**config.mk**
```make
export PLATFORM = asap7
export DESIGN_NAME = uart_tx_serializer
export DESIGN_NICKNAME = d
export VERILOG_FILES = /design/src/rtl/uart_tx_serializer.sv
export SDC_FILE = /design/constraint.sdc
export NUM_CORES = 1
export LEC_CHECK = 0
export BUFFER_PORTS_ARGS = -buffer_cell BUFx2_ASAP7_75t_R
export CAP_MARGIN = 20
export CORE_ASPECT_RATIO = 2
export CORE_UTILIZATION = 36
export CORNER = TC
export DETAILED_ROUTE_END_ITERATION = 12
export PLACE_DENSITY = 0.63
export SLEW_MARGIN = 30
export SYNTH_ARGS = -nofsm -noshare
export SYNTH_HDL_FRONTEND = slang
export SYNTH_SLANG_ARGS = --single-unit
```
**constraint.sdc**
```tcl
# times in ps, capacitances in fF
create_clock -name clk_i -period 220 [get_ports clk_i]
set_input_delay 11 -clock clk_i [delete_from_list [all_inputs] [get_ports clk_i]]
set_output_delay 11 -clock clk_i [all_outputs]
set_load 3 [all_outputs]
```
**src/rtl/uart_tx_serializer.sv**
```systemverilog
// uart_tx_serializer
//   Frames parallel words into an asynchronous serial bit stream for an RS422
//   line driver. It runs downstream of a baud generator: it raises baud_en_o
//   while a frame is in flight, and it moves on by one bit on every baud_tick_i.
//   The idle line level is mark (high). The frame is sent LSB first:
//   start, data, optional parity, then one or two stop bits.
//
// Parameters
//   DATA_BITS   payload bits per frame (5..9)
//   PARITY_EN   1 = append a parity bit after the data bits
//   PARITY_ODD  1 = odd parity, 0 = even (ignored without parity)
//   STOP_BITS   stop bits per frame (1 or 2)
//
// Ports
//   clk_i        single clock, rising edge
//   rst_ni       synchronous active-low reset
//   baud_tick_i  one-clock pulse per bit period from the baud generator
//   baud_en_o    baud generator enable, high while a frame is in flight
//   tx_data_i    word to send, sampled only on the handshake
//   tx_valid_i   upstream offers tx_data_i
//   tx_ready_o   a word can be accepted this cycle
//   tx_out_o     serial line output
//   tx_busy_o    high from acceptance until the last stop bit completes

module uart_tx_serializer #(
  parameter int DATA_BITS  = 8,
  parameter int PARITY_EN  = 0,
  parameter int PARITY_ODD = 0,
  parameter int STOP_BITS  = 1
) (
  input  logic                 clk_i,
  input  logic                 rst_ni,
  input  logic                 baud_tick_i,
  output logic                 baud_en_o,
  input  logic [DATA_BITS-1:0] tx_data_i,
  input  logic                 tx_valid_i,
  output logic                 tx_ready_o,
  output logic                 tx_out_o,
  output logic                 tx_busy_o
);

  localparam int CNT_W = (DATA_BITS > 1) ? $clog2(DATA_BITS) : 1;
  localparam logic [CNT_W-1:0] LAST_BIT = CNT_W'(DATA_BITS - 1);
  localparam logic ODD_BIT   = (PARITY_ODD != 0);
  localparam logic HAS_PAR   = (PARITY_EN != 0);
  localparam logic STOP_LAST = (STOP_BITS == 2);

  // Bad parameter values stop elaboration instead of producing a broken frame.
  if (DATA_BITS < 5 || DATA_BITS > 9) begin : g_bad_data_bits
    $error("uart_tx_serializer: DATA_BITS must be 5..9");
  end
  if (STOP_BITS < 1 || STOP_BITS > 2) begin : g_bad_stop_bits
    $error("uart_tx_serializer: STOP_BITS must be 1 or 2");
  end
  if (PARITY_EN < 0 || PARITY_EN > 1 || PARITY_ODD < 0 || PARITY_ODD > 1) begin : g_bad_parity
    $error("uart_tx_serializer: PARITY_EN and PARITY_ODD must be 0 or 1");
  end

  typedef enum logic [2:0] {
    IDLE,
    START,
    DATA,
    PARITY,
    STOP
  } state_t;

  state_t               state_q;
  logic [DATA_BITS-1:0] shift_q;
  logic [DATA_BITS-1:0] shift_d;
  logic [CNT_W-1:0]     bit_cnt_q;
  logic [CNT_W-1:0]     bit_cnt_d;
  logic                 stop_cnt_q;
  logic                 parity_q;
  logic                 parity_d;
  logic                 tx_out_q;
  logic                 tx_ready_q;
  logic                 tx_busy_q;
  logic                 baud_en_q;

  // Next values for the data path. Parity is taken from the incoming word,
  // because it is only loaded on the handshake edge.
  assign shift_d   = {1'b0, shift_q[DATA_BITS-1:1]};
  assign bit_cnt_d = bit_cnt_q + 1'b1;
  assign parity_d  = (^tx_data_i) ^ ODD_BIT;

  // Frame sequencer. Every output is registered, so the line changes on the
  // same edge that changes the state. Outside IDLE, the state changes only on
  // a baud tick. In IDLE the tick is ignored: the generator restarts when
  // baud_en rises, so the start bit lasts a full period.
  always_ff @(posedge clk_i) begin
    if (!rst_ni) begin
      state_q    <= IDLE;
      shift_q    <= '0;
      bit_cnt_q  <= '0;
      stop_cnt_q <= 1'b0;
      parity_q   <= 1'b0;
      tx_out_q   <= 1'b1;
      tx_ready_q <= 1'b1;
      tx_busy_q  <= 1'b0;
      baud_en_q  <= 1'b0;
    end else begin
      case (state_q)
        IDLE: begin
          if (tx_valid_i && tx_ready_q) begin
            shift_q    <= tx_data_i;
            parity_q   <= parity_d;
            tx_out_q   <= 1'b0;
            tx_ready_q <= 1'b0;
            tx_busy_q  <= 1'b1;
            baud_en_q  <= 1'b1;
            state_q    <= START;
          end
        end
        START: begin
          if (baud_tick_i) begin
            tx_out_q  <= shift_q[0];
            bit_cnt_q <= '0;
            state_q   <= DATA;
          end
        end
        DATA: begin
          if (baud_tick_i) begin
            if (bit_cnt_q == LAST_BIT) begin
              if (HAS_PAR) begin
                tx_out_q <= parity_q;
                state_q  <= PARITY;
              end else begin
                tx_out_q   <= 1'b1;
                stop_cnt_q <= 1'b0;
                state_q    <= STOP;
              end
            end else begin
              // The bit that follows is shift_q[1], so the line is loaded
              // with it on the same edge as the shift.
              shift_q   <= shift_d;
              tx_out_q  <= shift_q[1];
              bit_cnt_q <= bit_cnt_d;
            end
          end
        end
        PARITY: begin
          if (baud_tick_i) begin
            tx_out_q   <= 1'b1;
            stop_cnt_q <= 1'b0;
            state_q    <= STOP;
          end
        end
        STOP: begin
          if (baud_tick_i) begin
            if (stop_cnt_q == STOP_LAST) begin
              tx_out_q   <= 1'b1;
              tx_ready_q <= 1'b1;
              tx_busy_q  <= 1'b0;
              baud_en_q  <= 1'b0;
              state_q    <= IDLE;
            end else begin
              stop_cnt_q <= 1'b1;
            end
          end
        end
        default: begin
          tx_out_q   <= 1'b1;
          tx_ready_q <= 1'b1;
          tx_busy_q  <= 1'b0;
          baud_en_q  <= 1'b0;
          state_q    <= IDLE;
        end
      endcase
    end
  end

  assign tx_out_o   = tx_out_q;
  assign tx_ready_o = tx_ready_q;
  assign tx_busy_o  = tx_busy_q;
  assign baud_en_o  = baud_en_q;

endmodule
```
**asap7_excerpts/config.mk**
```make
# From asap7/config.mk (excerpt)
# The design's config.mk overrides what is set with ?=.
export DONT_USE_CELLS          = *x1p*_ASAP7* *xp*_ASAP7*
export DONT_USE_CELLS          += SDF* ICG*
export MIN_ROUTING_LAYER       ?= M2
export MIN_CLK_ROUTING_LAYER   ?= M4
export MAX_ROUTING_LAYER       ?= M7
```
**asap7_excerpts/tech.lef**
```lef
# From asap7/lef/asap7_tech_1x_201209.lef (excerpt)
LAYER M1
  TYPE ROUTING ;
  DIRECTION VERTICAL ;
  PITCH 0.036 ;
  WIDTH 0.018 ;
END M1
LAYER M2
  TYPE ROUTING ;
  DIRECTION HORIZONTAL ;
  WIDTH 0.018 ;
  PITCH 0.045 0.036 ;
END M2
LAYER M3
  TYPE ROUTING ;
  DIRECTION VERTICAL ;
  PITCH 0.036 ;
  WIDTH 0.018 ;
END M3
LAYER M4
  TYPE ROUTING ;
  DIRECTION HORIZONTAL ;
  PITCH 0.048 ;
  WIDTH 0.024 ;
END M4
LAYER M5
  TYPE ROUTING ;
  DIRECTION VERTICAL ;
  PITCH 0.048 ;
  WIDTH 0.024 ;
END M5
LAYER M6
  TYPE ROUTING ;
  DIRECTION HORIZONTAL ;
  PITCH 0.064 ;
  WIDTH 0.032 ;
END M6
LAYER M7
  TYPE ROUTING ;
  DIRECTION VERTICAL ;
  PITCH 0.064 ;
  WIDTH 0.032 ;
  TYPE ROUTING ;
  DIRECTION VERTICAL ;
END M7
# From asap7/lef/asap7sc7p5t_28_R_1x_220121a.lef (excerpt)
SITE asap7sc7p5t
  CLASS CORE ;
  SIZE 0.054 BY 0.270 ;
END asap7sc7p5t
```
**asap7_excerpts/setRC.tcl**
```tcl
# From asap7/setRC.tcl (excerpt)
# kohm/um and fF/um, for estimates until the routed wires are extracted.
set_layer_rc -layer M2 -resistance 4.62311E-02 -capacitance 1.84542E-01
set_layer_rc -layer M3 -resistance 3.63251E-02 -capacitance 1.53955E-01
set_layer_rc -layer M4 -resistance 2.03083E-02 -capacitance 1.89434E-01
set_layer_rc -layer M5 -resistance 1.93005E-02 -capacitance 1.71593E-01
set_layer_rc -layer M6 -resistance 1.18619E-02 -capacitance 1.76146E-01
set_layer_rc -layer M7 -resistance 1.25311E-02 -capacitance 1.47030E-01
set_wire_rc -signal -resistance 3.23151E-02 -capacitance 1.73323E-01
set_wire_rc -clock -resistance 5.13971E-02 -capacitance 1.44549E-01
```
**asap7_excerpts/cells.lib**
```liberty
/* Parts of the Liberty data used for synthesis and timing (excerpt, values as in the source). It
   holds, for a selection of cell families, the type with the most total area after synthesis. It
   also covers part of the worst setup path after layout. Delay tables are given for some arcs of
   that path, cut to the rows and columns near its slews and loads. Of an arc's conditions, only
   those that set its delay on the path are kept. The other tables are samples, cut to their first
   index points. Units and nominal conditions, the same in each file, are given once. Everything
   else is left out. */
/* asap7/lib/NLDM/asap7sc7p5t_AO_RVT_TT_nldm_211120.lib.gz */
library (asap7sc7p5t_AO_RVT_TT_nldm_211120) {
  delay_model : table_lookup;
  capacitive_load_unit (1,ff);
  leakage_power_unit : "1pW";
  time_unit : "1ps";
  voltage_unit : "1V";
  nom_temperature : 25;
  nom_voltage : 0.7;
  operating_conditions (PVT_0P7V_25C) {
    process : 1;
    temperature : 25;
    voltage : 0.7;
  }
  lu_table_template (delay_template_7x7_x1) {
    variable_1 : input_net_transition;
    variable_2 : total_output_net_capacitance;
  }
  cell (AO21x1_ASAP7_75t_R) {
    area : 0.08748;
    leakage_power () {
      value : 121.333;
    }
    pin (Y) {
      direction : output;
      function : "(A1 * A2) + (B)";
      max_capacitance : 46.08;
      timing () {
        related_pin : "A2";
        timing_sense : positive_unate;
        timing_type : combinational;
        cell_rise (delay_template_7x7_x1) {
          index_1 ("5, 10, 20");
          index_2 ("0.72, 1.44, 2.88");
          values ( \
            "16.8038, 20.1051, 26.1078", \
            "18.3292, 21.6238, 27.6304", \
            "21.2231, 24.5057, 30.5382" \
          );
        }
      }
    }
    pin (A1) {
      direction : input;
      capacitance : 0.556025;
    }
    pin (A2) {
      direction : input;
      capacitance : 0.57002;
    }
    pin (B) {
      direction : input;
      capacitance : 0.570737;
    }
  }
}
/* asap7/lib/NLDM/asap7sc7p5t_INVBUF_RVT_TT_nldm_220122.lib.gz */
library (asap7sc7p5t_INVBUF_RVT_TT_nldm_211120) {
  lu_table_template (delay_template_7x7_x1) {
    variable_1 : input_net_transition;
    variable_2 : total_output_net_capacitance;
  }
  cell (BUFx3_ASAP7_75t_R) {
    area : 0.08748;
    pin (Y) {
      direction : output;
      function : "A";
      max_capacitance : 92.16;
      timing () {
        related_pin : "A";
        timing_sense : positive_unate;
        timing_type : combinational;
        cell_fall (delay_template_7x7_x1) {
          index_1 ("10, 20, 40");
          index_2 ("2.88, 5.76, 11.52");
          values ( \
            "20.5664, 24.3236, 30.9962", \
            "24.2364, 27.9728, 34.4761", \
            "30.5576, 34.4179, 41.1153" \
          );
        }
      }
    }
    pin (A) {
      direction : input;
      capacitance : 0.62959;
    }
  }
}
/* asap7/lib/NLDM/asap7sc7p5t_SEQ_RVT_TT_nldm_220123.lib */
library (asap7sc7p5t_SEQ_RVT_TT_nldm_220123) {
  lu_table_template (delay_template_7x7) {
    variable_1 : input_net_transition;
    variable_2 : total_output_net_capacitance;
  }
  power_lut_template (passive_power_template_7x1) {
    variable_1 : input_transition_time;
  }
  cell (DFFHQNx1_ASAP7_75t_R) {
    area : 0.2916;
    leakage_power () {
      value : 229.737;
    }
    pin (QN) {
      direction : output;
      function : "IQN";
      max_capacitance : 46.08;
      timing () {
        related_pin : "CLK";
        timing_sense : non_unate;
        timing_type : rising_edge;
        cell_fall (delay_template_7x7) {
          index_1 ("10, 20, 40");
          index_2 ("0.72, 1.44");
          values ( \
            "47.1353, 52.3665", \
            "50.4067, 55.6394", \
            "56.0443, 61.2689" \
          );
        }
      }
    }
    pin (CLK) {
      direction : input;
      capacitance : 0.474736;
      internal_power () {
        when : "(!D * !QN)";
        fall_power (passive_power_template_7x1) {
          index_1 ("5, 10, 20");
          values ( \
            "0.573837, 0.570405, 0.564506" \
          );
        }
      }
    }
    pin (D) {
      direction : input;
      capacitance : 0.558822;
    }
    ff (IQN,IQNN) {
      clocked_on : "CLK";
      next_state : "!D";
    }
  }
}
/* asap7/lib/NLDM/asap7sc7p5t_SIMPLE_RVT_TT_nldm_211120.lib.gz */
library (asap7sc7p5t_SIMPLE_RVT_TT_nldm_211120) {
  lu_table_template (delay_template_7x7_x1) {
    variable_1 : input_net_transition;
    variable_2 : total_output_net_capacitance;
  }
  cell (AND3x1_ASAP7_75t_R) {
    area : 0.08748;
    leakage_power () {
      value : 100.76;
    }
    pin (Y) {
      direction : output;
      function : "(A * B * C)";
      max_capacitance : 46.08;
      timing () {
        related_pin : "C";
        timing_sense : positive_unate;
        timing_type : combinational;
        cell_rise (delay_template_7x7_x1) {
          index_1 ("10, 20, 40");
          index_2 ("0.72, 1.44");
          values ( \
            "24.2844, 28.0267", \
            "26.0358, 29.7683", \
            "28.9377, 32.7618" \
          );
        }
      }
    }
    pin (A) {
      direction : input;
      capacitance : 0.589755;
    }
    pin (B) {
      direction : input;
      capacitance : 0.553015;
    }
    pin (C) {
      direction : input;
      capacitance : 0.55229;
    }
  }
  cell (AND3x4_ASAP7_75t_R) {
    area : 0.20412;
    pin (Y) {
      direction : output;
      function : "(A * B * C)";
      max_capacitance : 184.32;
      timing () {
        related_pin : "C";
        timing_sense : positive_unate;
        timing_type : combinational;
        cell_rise (delay_template_7x7_x1) {
          index_1 ("10, 20");
          index_2 ("2.88, 5.76, 11.52");
          values ( \
            "29.1977, 33.4311, 40.4512", \
            "31.2124, 35.4305, 42.4532" \
          );
        }
      }
    }
    pin (A) {
      direction : input;
      capacitance : 0.994911;
    }
    pin (B) {
      direction : input;
      capacitance : 0.952843;
    }
    pin (C) {
      direction : input;
      capacitance : 0.984791;
    }
  }
  cell (OR3x1_ASAP7_75t_R) {
    area : 0.08748;
    leakage_power () {
      value : 98.7865;
    }
    pin (Y) {
      direction : output;
      function : "(A) + (B) + (C)";
      max_capacitance : 46.08;
    }
    pin (A) {
      direction : input;
      capacitance : 0.591509;
    }
    pin (B) {
      direction : input;
      capacitance : 0.553062;
    }
    pin (C) {
      direction : input;
      capacitance : 0.553348;
    }
  }
  cell (XOR2x2_ASAP7_75t_R) {
    area : 0.16038;
    pin (Y) {
      direction : output;
      function : "(A * !B) + (!A * B)";
      max_capacitance : 92.16;
      timing () {
        related_pin : "B";
        timing_sense : negative_unate;
        timing_type : combinational;
        when : "A";
        cell_rise (delay_template_7x7_x1) {
          index_1 ("10, 20, 40, 80");
          index_2 ("1.44, 2.88, 5.76");
          values ( \
            "34.2749, 38.0655, 44.5554", \
            "37.7394, 41.5295, 48.0387", \
            "43.6157, 47.4716, 53.9766", \
            "52.0016, 55.7896, 62.2897" \
          );
        }
      }
    }
    pin (A) {
      direction : input;
      capacitance : 0.920837;
    }
    pin (B) {
      direction : input;
      capacitance : 0.972031;
    }
  }
}
```
# Word level (Yosys, flattened, before mapping)
# Index checks and enable logic that the tools add are counted.
op_classes:
  shifts: 0
  bitwise_logic: 1
  add_sub_neg: 1
  mux: 35
  n_eq_ne: 13
  magnitude_cmp: 0
  n_reduce_logical: 12
  n_mul: 0
  div: 0
op_table:
  columns: ["cell", "n"]
  rows:
  - ["2-to-1 mux 3 bit", 10]
  - ["2-to-1 mux 8 bit", 3]
  - ["inequality test 2 bit (second input constant)", 8]
  - ["case mux 8 bit (2 select lines)", 1]
  - ["2-to-1 mux 1 bit", 15]
  - ["case mux 3 bit (5 select lines)", 1]
  - ["AND reduction 4 bit", 3]
  - ["case mux 1 bit (3 select lines)", 3]
  - ["AND reduction 7 bit", 1]
  - ["== test 3 x 2 -> 1 bit (second input constant)", 2]
  - ["== test 3 bit (second input constant)", 2]
  - ["case mux 3 bit (2 select lines)", 1]
  - ["AND reduction 6 bit", 1]
  - ["case mux 1 bit (5 select lines)", 1]
  - ["AND reduction 5 bit", 1]
  - ["nonzero test 2 bit", 2]
  - ["adder 3 x 1 -> 3 bit (second input constant)", 1]
  - ["== test 3 x 1 -> 1 bit (second input constant)", 1]
  - ["logical NOT 3 bit", 1]
  - ["nonzero test 3 bit", 1]
  - ["OR reduction 3 bit", 1]
  - ["logical AND 1 bit", 1]
  - ["inverter 1 bit", 1]
totals:
  memories: 0
  in_bits: 12
  regBits: 18
  ram_bits: 0
  rom_bits: 0
  wordCells: 69
  latch_bits: 0

# Longest topological paths before layout
logic_depth:
  depth_word: 4
  ltp_mapped: 6
  ltp_nobuf: 4

# Worst setup path before layout
# OpenSTA, ideal clock, no wires.
synth_path:
  path_type: "flip-flop to flip-flop"
  start: "register bit_cnt_q[0]"
  end: "register shift_q[2]"
  t_arrival_ps: 218.5
  period_less_slack_ps: 225.3
  path_buffers: 1
  setup_ps: 6.8
  t_required_ps: 213.2
  path_slack_ps: -5.3
  path_stages_with_launch: 6
  cell_sequence: "DFFHQNx1 OR3x1 AND4x1 BUFx4f OR3x1 OA211x2"
synth_via:
  elab_chain_len: 3
synth_rtl:
  columns: ["item", "line_no", "rtl"]
  rows:
  - ["start, declared", "70", "logic [CNT_W-1:0] bit_cnt_q;"]
  - ["start signal, assigned", "137", "bit_cnt_q <= bit_cnt_d;"]
  - ["== test 3 bit", "123", "if (bit_cnt_q == LAST_BIT) begin"]
  - ["inequality test 2 bit (no source line)", null, null]
  - ["AND reduction 4 bit (no source line)", null, null]
  - ["end signal, assigned", "105", "shift_q <= tx_data_i;"]
  - ["end signal, assigned", "135", "shift_q <= shift_d;"]
  - ["end, declared", "68", "logic [DATA_BITS-1:0] shift_q;"]
# No other way between the ends.
# A chain may end at the register's enable or synchronous reset.

# Final worst setup path
layout_path:
  start: "register state_q[1]"
  end: "register bit_cnt_q[2]"
layout_via:
  elab_chain_len: 3
layout_rtl:
  columns: ["item", "line_no", "rtl"]
  rows:
  - ["start, declared", "67", "state_t state_q;"]
  - ["start signal, assigned", "92", "state_q <= IDLE;"]
  - ["start signal, assigned", "111", "state_q <= START;"]
  - ["start signal, assigned", "118", "state_q <= DATA;"]
  - ["== test 3 x 2 -> 1 bit / == test 3 x 1 -> 1 bit (equally long branches)", "102", "case (state_q)"]
  - ["inequality test 2 bit (no source line) / nonzero test 2 bit (equally long branches)", null, null]
  - ["AND reduction 4 bit (no source line)", null, null]
# Parallel ways exist; a longest one is shown, timed or not.

# Cells and area after synthesis, for the excerpt's cell types
synth_cells_by_type:
  columns: ["lib_cell", "n", "area_um2"]
  rows:
  - ["DFFHQNx1", 17, 4.957]
  - ["AND3x1", 13, 1.137]
  - ["OR3x1", 12, 1.050]
  - ["AO21x1", 11, 0.962]
  - ["XOR2x2", 1, 0.160]
  - ["BUFx3", 1, 0.087]
  - ["types not in the excerpt (21)", 67, 6.240]
  - ["all cells", 122, 14.595]

# Slew, load and delay along the final worst setup path
# Extracted parasitics: loads include the wires, and delays are computed at the effective capacitance, not at the whole load.
layout_launch:
  path_type: "flip-flop to flip-flop"
  launch_clk_at_ps: 43.9
layout_path_arcs:
  columns: ["lib_cell", "pins", "edges", "wire_delay_in_ps", "input_transition_ps", "fanout", "load_fF", "cell_delay_ps", "t_out_ps"]
  rows:
  - ["DFFHQNx1", "CLK to QN", "rise to fall", 0.0, 29.8, 2, 1.34, 57.7, 101.6]
  - ["BUFx3", "A to Y", "fall to fall", 0.1, 24.0, 9, 7.10, 30.5, 132.1]
  - ["XOR2x2", "B to Y", "fall to rise", 0.6, 21.5, 2, 2.29, 40.4, 173.1]
  - ["AND3x4", "C to Y", "rise to rise", 0.1, 16.5, 2, 2.03, 29.2, 202.5]
  - ["AO21x1", "A2 to Y", "rise to rise", 0.1, 12.7, 1, 0.88, 19.8, 222.4]
  - ["AND3x1", "C to Y", "rise to rise", 0.1, 12.4, 1, 0.64, 24.3, 246.7]
layout_capture:
  t_arrival_ps: 246.8
  t_required_ps: 255.7
  path_slack_ps: 8.9

==> run metrics <==
DIE HEIGHT 11.0 um; Final Critical Period 211 ps; CTS Buf Count 3; TritonCTS clock tree built; Mapped Avg Cell Area 0.120 um^2; max frequency 4.74 GHz; Seq cells post-synth 17; Max-cap violations 0; Placed Area 17.5 um^2; post-synthesis adder-cell area fraction 0%; Top Ports 16; CP cell instances BUFx3 -> XOR2x2 -> AND3x4 -> AO21x1 -> AND3x1; final instance area 18.4 um^2; initial DRC count 23; Cells after Synth 122; die area 71.5 um^2; largest family of logic cells by synthesized area simple AND/OR/NAND/NOR gates; WP depth 5; # setup viols final 0; # DRC 0; Max clock buf depth 2; Critical Path RT 256 ps; TritonRoute pass-1 iters 4; XOR/XNOR Fraction of Synth Area 1.10%; clk root buf BUFx2; ANT cells 0; Clock Skews 4.83 ps; Initial Util 37.0%; vias in the first global route 1097; final wirelength 271 um; final hold vios 0; Nets 158; Final period util 95.9%; H-Tree Depth 1; GP Congestion 0.494; cell area power density 27500 mW/mm^2; Ys Warns 1; family with the most delay on the worst path flip-flops; IO buf count 15; R2R depth 5; relative slew slack 77.9%; Final Max Slew Viols 0; Crit Path Class reg2reg; Placeable Area 39.5 um^2; Final HPWL DP 203 um; compound-cell area share of the yosys netlist 23.3%; worst slew pin tran 70.7 ps; GRT Util Overall 4.82%; status finished clean; Crit path arrival time 247 ps; Slowest-stage cell, CP DFFHQNx1; RSZ-0062 raised after global routing no; final hold slack 8.75 ps; FP Rows 33; Mapped Area 14.6 um^2; fraction of registers with async set/reset 0%; post-route ant nets 0; # fillers 220; Die X 6.50 um; Syn Nets 134; Skew-Pair Late Insertion Delay 46 ps; Avg WL per Cell 1.28 um; CP max FO 9; Hold Crit Class in2reg; largest net degree at the start of global routing 20; Worst-path clk slew 33 ps; library cells used by synthesis 27; CP Capture Type flop; Seq/Total Area, Yosys 34.0%; Static Leak 15.5 nW; global-route wire length before repair 453 um; Power Total 0.507 mW; Worst Setup Start Kind flop; share of cells above drive strength 1 37.2%; critical path buffer and inverter count 1; P&R area growth vs syn 26.3%; Vias 1089; crit-path max cell delay 58 ps; Overflow after GRT 0; Max VDD drop 0.00756 V; ys flop type DFFHQNx1; # clock sinks 17; WHS Path Cells 4; synthesized-area fraction occupied by and/or/nand/nor cells 29.9%; Avg Vias per Cell 5.16
## power by group
part	internal [mW]	total, mW	switching (mW)
Clock	0.0331	0.0630	0.0300
Combinational	0.145	0.285	0.141
Sequential	0.145	0.159	0.0141
## cell usage in the layout, fill, tap and decap left out
cell,n
BUFx2,20
AND4x1,4
AND4x2,2
NOR2x1,1
NAND3x1,2
AND2x4,1
NAND2x1,5
AO32x1,3
INVx3,1
XOR2x2,1
AO21x1,11
AND3x4,1
OAI21x1,2
OA211x2,8
AO211x2,1
NOR2x2,1
NOR3x1,1
AND2x2,4
DFFHQNx1,17
AOI21x1,2
BUFx3,10
BUFx10,1
INVx1,18
AND3x1,12
OR3x1,12
OA21x2,3
AOI22x1,1
## worst register-to-register path, delay by kind of cell, from the launching register on
kind	cells	stage delay, ps
simple gates	2	54
flops	1	58
xor+xnor	1	41
buf+inv	1	31
compound gates	1	20
## cell families (layout without fill, tap and decap cells)
logic type      after synthesis  in the layout
compound gates               31             31
flops                        17             17
xor+xnor                      1              1
buf+inv                      28             50
simple gates                 45             46
## sequential cells by signal (all words and copies together) (netlist names)
signal and cells:
baud_en_o 1, bit_cnt_q 3, tx_ready_o 1, shift_q 8
state_q 3, tx_out_o 1
## Yosys cell counts, drive strengths merged (3+ instances only)
cell	number	area share [%]
NAND2	5	3.0
AO21	11	6.6
AND4	5	3.6
AO32	3	2.4
OA211	8	6.4
AND3	13	7.8
OR3	12	7.2
DFFHQN	17	34
AND2	5	3.4
BUF	9	5.9
OA21	3	2.1
INV	19	5.9
## worst paths after layout
kind,startpoint,endpoint,slack [ps]
worst min register to register,tx_out_o$_SDFFE_PN1P_,tx_out_o$_SDFFE_PN1P_,70
worst max-delay path,state_q[1]$_SDFFE_PN0P_,bit_cnt_q[2]$_SDFFE_PN0P_,9
worst min-delay path,tx_data_i[0],shift_q[0]$_SDFFE_PN0P_,9
worst max register to register,state_q[1]$_SDFFE_PN0P_,bit_cnt_q[2]$_SDFFE_PN0P_,9
## final cells by class
type                            count  area [um^2]  share of cell area, %
Timing Repair Buffer               27         2.11                   11.5
Clock buffer                        4        0.423                   2.29
Sequential cell                    17         4.96                   26.9
Tap cell                           66         1.92                   10.4
Multi-Input combinational cell     78         8.15                   44.2
Inverter                           19        0.860                   4.67
## what timing repair did
action                                 in CTS  in global routing
gates resized for setup                     1                  1
cloned                                      0                  1
setup buffers                               0                  1
endpoints found under the hold margin       2                  0
pin swaps                                   0                  1
hold buffers                                2                  0
setup endpoints to repair                   7                  8
## routing by layer
| layer | routed length [um] | track usage, % | part of all wire (%) |
|---|---|---|---|
| M2 | 109 | 11.0 | 40 |
| M3 | 132 | 9.18 | 49 |
| M4 | 24 | 1.71 | 8.9 |
| M5 | 5 | 1.60 | 1.8 |
| M6 | 0 | 0 | 0 |
| M7 | 0 | 0 | 0 |
## metrics by stage
stage          worst slack, ps  TNS, ps  utilization, %  cells
2_1_floorplan            -2.53    -8.84               -    122
3_3_place_gp              1.71        0            44.5    203
3_5_place_dp              1.19        0            44.5    203
4_1_cts                   5.21        0            45.9    209
5_1_grt                   2.06        0            46.7    211
6_report                  8.95        0            46.7    211
(Power assumes the default switching activity.)
